$ cat src/rtl/qam64_pkg.sv
`default_nettype none
// ============================================================================
// Module   : qam64_pkg
// Purpose  : Shared constants and Gray-code-to-amplitude helper for the
//            64-QAM symbol mapper.
// Revision : 1.0 - initial release
// ============================================================================
package qam64_pkg;

    localparam int QAM_BITS  = 6;
    localparam int AXIS_BITS = 3;
    localparam int BUF_BITS  = 14;
    localparam int BYTE_BITS = 8;
    localparam int CNT_BITS  = 4;
    localparam int LVL_BITS  = 4;

    localparam logic signed [LVL_BITS-1:0] c_LVL_M7 = -4'sd7;
    localparam logic signed [LVL_BITS-1:0] c_LVL_M5 = -4'sd5;
    localparam logic signed [LVL_BITS-1:0] c_LVL_M3 = -4'sd3;
    localparam logic signed [LVL_BITS-1:0] c_LVL_M1 = -4'sd1;
    localparam logic signed [LVL_BITS-1:0] c_LVL_P1 = 4'sd1;
    localparam logic signed [LVL_BITS-1:0] c_LVL_P3 = 4'sd3;
    localparam logic signed [LVL_BITS-1:0] c_LVL_P5 = 4'sd5;
    localparam logic signed [LVL_BITS-1:0] c_LVL_P7 = 4'sd7;

    // Adjacent amplitude levels differ in exactly one code bit.
    function automatic logic signed [LVL_BITS-1:0] gray_to_level(
        input logic [AXIS_BITS-1:0] gray
    );
        logic signed [LVL_BITS-1:0] lvl;
        case (gray)
            3'b000:  lvl = c_LVL_M7;
            3'b001:  lvl = c_LVL_M5;
            3'b011:  lvl = c_LVL_M3;
            3'b010:  lvl = c_LVL_M1;
            3'b110:  lvl = c_LVL_P1;
            3'b111:  lvl = c_LVL_P3;
            3'b101:  lvl = c_LVL_P5;
            default: lvl = c_LVL_P7;
        endcase
        return lvl;
    endfunction

endpackage
`default_nettype wire

$ cat src/rtl/qam64_gray_level_map.sv
`default_nettype none
// ============================================================================
// Module   : qam64_gray_level_map
// Purpose  : Combinational 3-bit Gray code to sign-extended amplitude level.
// Revision : 1.0 - initial release
// ============================================================================
module qam64_gray_level_map
    import qam64_pkg::*;
#(
    parameter int AMP_WIDTH = 4
) (
    input  logic [AXIS_BITS-1:0] i_gray,
    output logic [AMP_WIDTH-1:0] o_level
);

    logic signed [LVL_BITS-1:0] w_level;

    assign w_level = gray_to_level(i_gray);

    generate
        if (AMP_WIDTH > LVL_BITS) begin : g_sign_extend
            assign o_level = {{(AMP_WIDTH-LVL_BITS){w_level[LVL_BITS-1]}}, w_level};
        end else begin : g_native_width
            assign o_level = w_level;
        end
    endgenerate

endmodule
`default_nettype wire

$ cat src/rtl/qam64_symbol_mapper.sv
`default_nettype none
// ============================================================================
// Module   : qam64_symbol_mapper
// Purpose  : Regroups FWFT FIFO bytes MSB-first into 6-bit symbols and maps
//            them to Gray-coded I/Q levels on a valid/ready output.
// Revision : 1.0 - initial release
// ============================================================================
module qam64_symbol_mapper
    import qam64_pkg::*;
#(
    parameter int AMP_WIDTH = 4
) (
    input  logic                 clk,
    input  logic                 rst,
    input  logic                 fifo_empty,
    input  logic [7:0]           fifo_data,
    output logic                 fifo_rd_en,
    output logic [AMP_WIDTH-1:0] sym_i,
    output logic [AMP_WIDTH-1:0] sym_q,
    output logic                 sym_valid,
    input  logic                 sym_ready,
    output logic [15:0]          symbol_count
);

    localparam logic [CNT_BITS-1:0] c_CNT_SYM  = CNT_BITS'(QAM_BITS);
    localparam logic [CNT_BITS-1:0] c_CNT_BYTE = CNT_BITS'(BYTE_BITS);
    localparam logic [CNT_BITS-1:0] c_CNT_MAX  = CNT_BITS'(BUF_BITS);

    logic [BUF_BITS-1:0]  r_buf_q;
    logic [BUF_BITS-1:0]  w_buf_d;
    logic [BUF_BITS-1:0]  w_buf_post;
    logic [BUF_BITS-1:0]  w_byte_aligned;
    logic [CNT_BITS-1:0]  r_cnt_q;
    logic [CNT_BITS-1:0]  w_cnt_d;
    logic [CNT_BITS-1:0]  w_cnt_post;
    logic                 w_emit;
    logic                 w_rd;

    logic [AMP_WIDTH-1:0] w_lvl_i;
    logic [AMP_WIDTH-1:0] w_lvl_q;
    logic [AMP_WIDTH-1:0] r_sym_i_q;
    logic [AMP_WIDTH-1:0] w_sym_i_d;
    logic [AMP_WIDTH-1:0] r_sym_q_q;
    logic [AMP_WIDTH-1:0] w_sym_q_d;
    logic                 r_sym_valid_q;
    logic                 w_sym_valid_d;
    logic [15:0]          r_count_q;
    logic [15:0]          w_count_d;

    // Oldest buffered symbol is always at the top of the left-justified buffer.
    qam64_gray_level_map #(
        .AMP_WIDTH (AMP_WIDTH)
    ) u_map_i (
        .i_gray  (r_buf_q[BUF_BITS-1 -: AXIS_BITS]),
        .o_level (w_lvl_i)
    );

    qam64_gray_level_map #(
        .AMP_WIDTH (AMP_WIDTH)
    ) u_map_q (
        .i_gray  (r_buf_q[BUF_BITS-1-AXIS_BITS -: AXIS_BITS]),
        .o_level (w_lvl_q)
    );

    always_comb begin
        w_emit     = (r_cnt_q >= c_CNT_SYM) && (!r_sym_valid_q || sym_ready);
        w_cnt_post = w_emit ? (r_cnt_q - c_CNT_SYM) : r_cnt_q;
        w_buf_post = w_emit ? (r_buf_q << QAM_BITS) : r_buf_q;

        // Gated by rst so no byte is consumed while the datapath is held in reset.
        w_rd = !rst && !fifo_empty && (w_cnt_post <= c_CNT_SYM);

        // New byte lands directly beneath the bits still waiting in the buffer.
        w_byte_aligned = {fifo_data, {(BUF_BITS-BYTE_BITS){1'b0}}} >> w_cnt_post;

        w_buf_d = w_rd ? (w_buf_post | w_byte_aligned) : w_buf_post;
        w_cnt_d = w_rd ? (w_cnt_post + c_CNT_BYTE) : w_cnt_post;

        w_sym_i_d     = w_emit ? w_lvl_i : r_sym_i_q;
        w_sym_q_d     = w_emit ? w_lvl_q : r_sym_q_q;
        w_sym_valid_d = w_emit ? 1'b1 : (sym_ready ? 1'b0 : r_sym_valid_q);

        w_count_d = (r_sym_valid_q && sym_ready) ? (r_count_q + 16'd1) : r_count_q;
    end

    always_ff @(posedge clk or posedge rst) begin
        if (rst) begin
            r_buf_q       <= '0;
            r_cnt_q       <= '0;
            r_sym_i_q     <= '0;
            r_sym_q_q     <= '0;
            r_sym_valid_q <= 1'b0;
            r_count_q     <= '0;
        end else begin
            r_buf_q       <= w_buf_d;
            r_cnt_q       <= w_cnt_d;
            r_sym_i_q     <= w_sym_i_d;
            r_sym_q_q     <= w_sym_q_d;
            r_sym_valid_q <= w_sym_valid_d;
            r_count_q     <= w_count_d;
        end
    end

    assign fifo_rd_en   = w_rd;
    assign sym_i        = r_sym_i_q;
    assign sym_q        = r_sym_q_q;
    assign sym_valid    = r_sym_valid_q;
    assign symbol_count = r_count_q;

`ifndef SYNTHESIS
    a_cnt_bound: assert property (@(posedge clk) disable iff (rst) r_cnt_q <= c_CNT_MAX);
    a_no_rd_when_empty: assert property (@(posedge clk) disable iff (rst) !(fifo_rd_en && fifo_empty));
`endif

endmodule
`default_nettype wire

$ cat config.mk
export PLATFORM = asap7
export DESIGN_NAME = qam64_symbol_mapper
export DESIGN_NICKNAME = d
export VERILOG_FILES = /design/src/rtl/qam64_pkg.sv /design/src/rtl/qam64_gray_level_map.sv /design/src/rtl/qam64_symbol_mapper.sv
export SDC_FILE = /design/constraint.sdc
export NUM_CORES = 1
export LEC_CHECK = 0
export ABC_CLOCK_PERIOD_IN_PS = 640
export BUFFER_PORTS_ARGS = -buffer_cell BUFx2_ASAP7_75t_R
export CORE_MARGIN = 2.5
export CORE_UTILIZATION = 60
export CORNER = BC
export DETAILED_ROUTE_END_ITERATION = 16
export HOLD_SLACK_MARGIN = 15.0
export PLACE_DENSITY = 0.82
export SYNTH_ARGS = -nofsm -noshare
export SYNTH_HDL_FRONTEND = slang
export SYNTH_HIERARCHICAL = 1
export SYNTH_MINIMUM_KEEP_SIZE = 0
export SYNTH_SLANG_ARGS = --single-unit
$ cat constraint.sdc
# times in ps, capacitances in fF
create_clock -name clk -period 640 [get_ports clk]
set_clock_uncertainty 10 [all_clocks]
set_input_delay 64 -clock clk [delete_from_list [all_inputs] [get_ports clk]]
set_output_delay 64 -clock clk [all_outputs]
set_load 3 [all_outputs]
# Word-level counts from Yosys, hierarchy flattened
# Index checks and enable logic that the tools add are counted.
# classes
n_addsub,3
n_lt_le_gt_ge,2
n_eq_ne,12
shifts,1
n_mux,8
bitwise_logic,1
n_reduce_logical,11
# op_table
op,n
one-hot mux 4 bit (7 select lines),2
two-way mux 14 bit,2
"equality test 3 bit, second input constant",6
"adder 16 x 1 -> 16 bit, second input constant",1
OR 14 bit,1
right shift 14 x 4 -> 14 bit,1
"equality test 3 x 2 -> 1 bit, second input constant",4
two-way mux 4 bit,2
"equality test 3 x 1 -> 1 bit, second input constant",2
zero test 3 bit,2
"adder 4 bit, second input constant",1
"greater-or-equal comparator 4 x 3 -> 1 bit, second input constant",1
"less-or-equal comparator 4 x 3 -> 1 bit, second input constant",1
logical AND 1 bit,4
"subtractor 4 x 3 -> 4 bit, second input constant",1
zero test 1 bit,3
two-way mux 1 bit,2
nonzero test 2 bit,1
logical OR 1 bit,1
# totals
ff_bits,43
out_inout_bits,26

# Depth between registers and ports, before layout
# logic_depth
ltp_word,7
mapped_depth,7

# Hierarchy
# Netlist, hierarchy kept.
# modules_own_cells
module,instances,cells_per_inst,area_each_um2
qam64_symbol_mapper,1,219,31.916
qam64_gray_level_map,2,5,0.496

# Least setup slack after synthesis
# No wires, ideal clock.
# synth_timing
path_type,input -> register
startpoint,input sym_ready
endpoint,register r_buf_q[4]
setup_time_ps,5.9
arrival_ps,209.5
required_time_ps,624.1
setup_slack_ps,414.6
path_stages,7
cell_sequence,OR2x2 -> BUFx3 -> AOI21x1 -> NOR3x2 -> OA211x2 -> BUFx3 -> AO222x2
# synth_between
elab_chain_cells,6
elab_cells_between_ends,9
# synth_rtl
element,line,rtl
start: declaration,qam64_symbol_mapper.sv:21,"input logic sym_ready,"
logical OR 1 bit,qam64_symbol_mapper.sv:66,w_emit = (r_cnt_q >= c_CNT_SYM) && (!r_sym_valid_q || sym_ready);
logical AND 1 bit,qam64_symbol_mapper.sv:66,
two-way mux 4 bit,qam64_symbol_mapper.sv:67,w_cnt_post = w_emit ? (r_cnt_q - c_CNT_SYM) : r_cnt_q;
less-or-equal comparator 4 x 3 -> 1 bit,qam64_symbol_mapper.sv:71,w_rd = !rst && !fifo_empty && (w_cnt_post <= c_CNT_SYM);
logical AND 1 bit,qam64_symbol_mapper.sv:71,
named net fifo_rd_en,qam64_symbol_mapper.sv:17,"output logic fifo_rd_en,"
two-way mux 14 bit,qam64_symbol_mapper.sv:76,w_buf_d = w_rd ? (w_buf_post | w_byte_aligned) : w_buf_post;
named net w_buf_d[4],qam64_symbol_mapper.sv:30,logic [BUF_BITS-1:0] w_buf_d;
end signal: assignment,qam64_symbol_mapper.sv:95,r_buf_q <= w_buf_d;
end: declaration,qam64_symbol_mapper.sv:29,logic [BUF_BITS-1:0] r_buf_q;
# The timed path passes the listed nets, and every way through them passes these cells.
# A chain may end at the register's enable or synchronous reset.

# Worst setup path in the final report
# layout_timing
startpoint,register r_sym_valid_q (netlist: sym_valid)
endpoint,output fifo_rd_en
# layout_between
elab_chain_cells,6
# layout_rtl
element,line,rtl
start: declaration,qam64_symbol_mapper.sv:45,logic r_sym_valid_q;
start signal: assignment,qam64_symbol_mapper.sv:99,r_sym_valid_q <= w_sym_valid_d;
zero test 1 bit,qam64_symbol_mapper.sv:66,
logical OR 1 bit,qam64_symbol_mapper.sv:66,
logical AND 1 bit,qam64_symbol_mapper.sv:66,
two-way mux 4 bit,qam64_symbol_mapper.sv:67,
less-or-equal comparator 4 x 3 -> 1 bit,qam64_symbol_mapper.sv:71,
logical AND 1 bit,qam64_symbol_mapper.sv:71,
end: declaration,qam64_symbol_mapper.sv:17,
# No other way between the ends.

==> results.py <==
metrics = {
    "status": {
        "outcome": "complete, no violations",
    },
    "detailed_routing": {
        "post_drt_wl_per_cell_um": 1.69,
        "first_pass_iters": 4,
        "vias": 2227,
        "ant_nets": 0,
        "first_iter_violations": 105,
        "vias_per_cell": 6.26,
        "drt-total-wl_um": 601,
        "drc": 0,
    },
    "synthesis": {
        "synth_area_leaders": "DFFASRHQNx1, INVx1, OR3x1, XNOR2x2, OA21x2",
        "synthTopCellsByCount": "INVx1, DFFASRHQNx1, OR3x1",
        "ys.flop_type": "DFFASRHQNx1",
        "synth-seq-cells": 42,
        "ys_seq_area_frac": 0.484,
        "synth.most_common_cell": "INVx1",
        "ys_warn_count": 34,
        "synthArstFlopShare": 1.00,
        "synthCells": 229,
        "synth_cell_types": 28,
        "yosysTopAreaCellShare": 0.484,
        "syn_area_per_cell_um2": 0.144,
        "synth_top_area_cell": "DFFASRHQNx1",
        "netlist_area_um2": 32.9,
    },
    "finish": {
        "multi_input_area_um2": 14.0,
        "register_area_um2": 15.9,
        "drive_above_1_share": 0.332,
        "antenna_cells": 0,
        "syn2layout_area_growth_pct": 17.8,
        "nets": 316,
        "nFillCells": 278,
    },
    "job": {
        "cap_viol_max_count": 0,
    },
    "floorplan": {
        "pin_count": 38,
        "core_area_um2": 51.6,
        "die_area_um2": 154,
        "rows": 26,
        "die_width_um": 12.4,
        "initial_core_util": 0.638,
        "die_y_um": 12.4,
    },
    "sta": {
        "slew_headroom": 0.181,
        "setup_violations": 0,
        "max_freq_ghz": 3.80,
        "worst_slack_ps": 377,
        "finalCriticalPeriod_ps": 263,
        "rsz0062_at_grt": "false",
        "drv_slew": 0,
        "fin_crit_sh": 0.412,
        "fin_setup_tns_ps": 0,
        "hold_viol_final": 0,
        "tightest_slew_ps": 262,
    },
    "global_route": {
        "m4_usage": 0.0238,
        "grtUsagem3": 0.0986,
        "grt_max_degree": 44,
        "use_m2": 0.105,
        "grt_first_pass_wirelength_um": 991,
        "grt_pass1_vias": 2053,
        "grt_overflow": 0,
        "grt_busiest_layer": "M2",
        "grt.total_usage": 0.0496,
    },
    "critical_path": {
        "path_class": "flip-flop to primary output",
        "r2r_start": "symbol_count[3]$_DFFE_PP0P_",
        "path_cells": "OR2x2 > AOI21x1 > NOR3x2 > BUFx2",
        "cp-start-kind": "flip-flop",
        "worstPathRequired_ps": 566,
        "critPathMaxStageDelay_ps": 56,
        "crit_path_max_fanout": 7,
        "critPathArrivalTime_ps": 189,
        "end_kind": "primary output",
        "crit_path_start": "sym_valid$_DFFE_PP0P_",
        "cpMaxStageDelayCell": "DFFASRHQNx1",
    },
    "placement": {
        "pre_cts_ws_ps": 384,
        "portBuffers": 37,
        "gp_congestion": 0.526,
        "dp_hpwl_um": 471,
    },
    "cts": {
        "cts_max_level": 2,
        "cts_sinks": 42,
        "cts_buffers": 5,
        "cts_tree": "done",
        "cts_hold_buffers": 0,
        "ctsResizeCount": 0,
        "cts.clk_slew.worst_paths_ps": 27,
        "clkLatencyLatePin_ps": 40,
        "ctsRootBufferMaster": "BUFx2",
        "clockBufferDepth": 2,
        "cts_setup_buffers": 0,
    },
    "power_and_ir_drop": {
        "p_leak_nw": 18.5,
        "pwr_density_cell_nw_per_um2": 12400,
        "ir_drop_uv": 2160,
        "finalPower_uw": 479,
    },
    "worst_hold_path": {
        "hold_path.class": "input port to flip-flop",
        "min-delay-start": "fifo_data[0]",
    },
}
worst max-delay path: cells and delay by family (launching register included):
family,cells,cell delay (ps)
compound gates,1,18
flops,1,56
simple gates,2,51
buf+inv,1,22
cells in the final DEF, fill, tap and decap left out, drive strengths merged, types with 3 or more instances in the layout:
cell type,count
INV,48
TIEHI,44
BUF,43
DFFASRHQN,42
OR3,21
AND2,15
OA21,14
XNOR2,13
AO21,9
NAND2,7
NOR2,6
AO222,6
OR2,5
OR4,5
AND3,4
AO221,4
AO32,4
XOR2,4
OA211,3
flip-flops by register name, summed over array words and instances, names as in the netlist:
signal        flops
r_buf_q          14
r_cnt_q           3
sym_q             4
symbol_count     16
sym_valid         1
sym_i             4
final timing paths:
path,endpoint,slack (ps),depth (start not counted)
min,r_buf_q[0]$_DFF_PP0_,29,2
max reg2reg,symbol_count[15]$_DFFE_PP0P_,400,5
min reg2reg,symbol_count[15]$_DFFE_PP0P_,33,2
max in group asynchronous,sym_i[0]$_DFFE_PP0P_,495,2
min in group asynchronous,r_cnt_q[3]$_DFF_PP0_,83,2
max,fifo_rd_en,377,4
metal layers:
layer  up-vias  wire, um
M2        1198       212
M4          25        69
M3         160       297
M7           -         0
M5           0        22
M6           0         0
M1         844         -
cell families after synthesis:
family / count (synthesis) / share of synthesized area
AND/OR/NAND/NOR: 67 / 0.188
buffers and inverters: 57 / 0.0864
AO/OA/AOI/OAI: 43 / 0.152
flip-flops: 42 / 0.484
XOR/XNOR: 17 / 0.0851
other: 3 / 0.00399
report_power, final:
part | switching (mW) | total [mW] | internal [mW] | leakage [nW]
clock | 0.0314 | 0.0499 | 0.0185 | 0.419
sequential | 0.0272 | 0.175 | 0.147 | 4.91
combinational | 0.125 | 0.254 | 0.129 | 13.2
per-stage QoR:
step / cell area (um2) / util / hold WS (ps) / std cells
after floorplan: 34.7 / - / 34.9 / 270
after global placement: 38.1 / 0.740 / 31.8 / 349
after detailed placement: 38.1 / 0.740 / 32.5 / 349
after CTS: 38.8 / 0.752 / 27.4 / 356
after global routing: 38.8 / 0.752 / 26.0 / 356
final: 38.8 / 0.752 / 28.6 / 356
cell type report:
cell class | instances | share of cell area
multi-input cells | 127 | 0.362
repair buffers | 37 | 0.0696
inverters | 47 | 0.0534
well taps | 52 | 0.0391
clock buffers | 6 | 0.0139
tie cells | 44 | 0.0497
flip-flops and latches | 42 | 0.411
clock inverters | 1 | 0.00188
No activity file was read; power rests on OpenSTA's default activity.
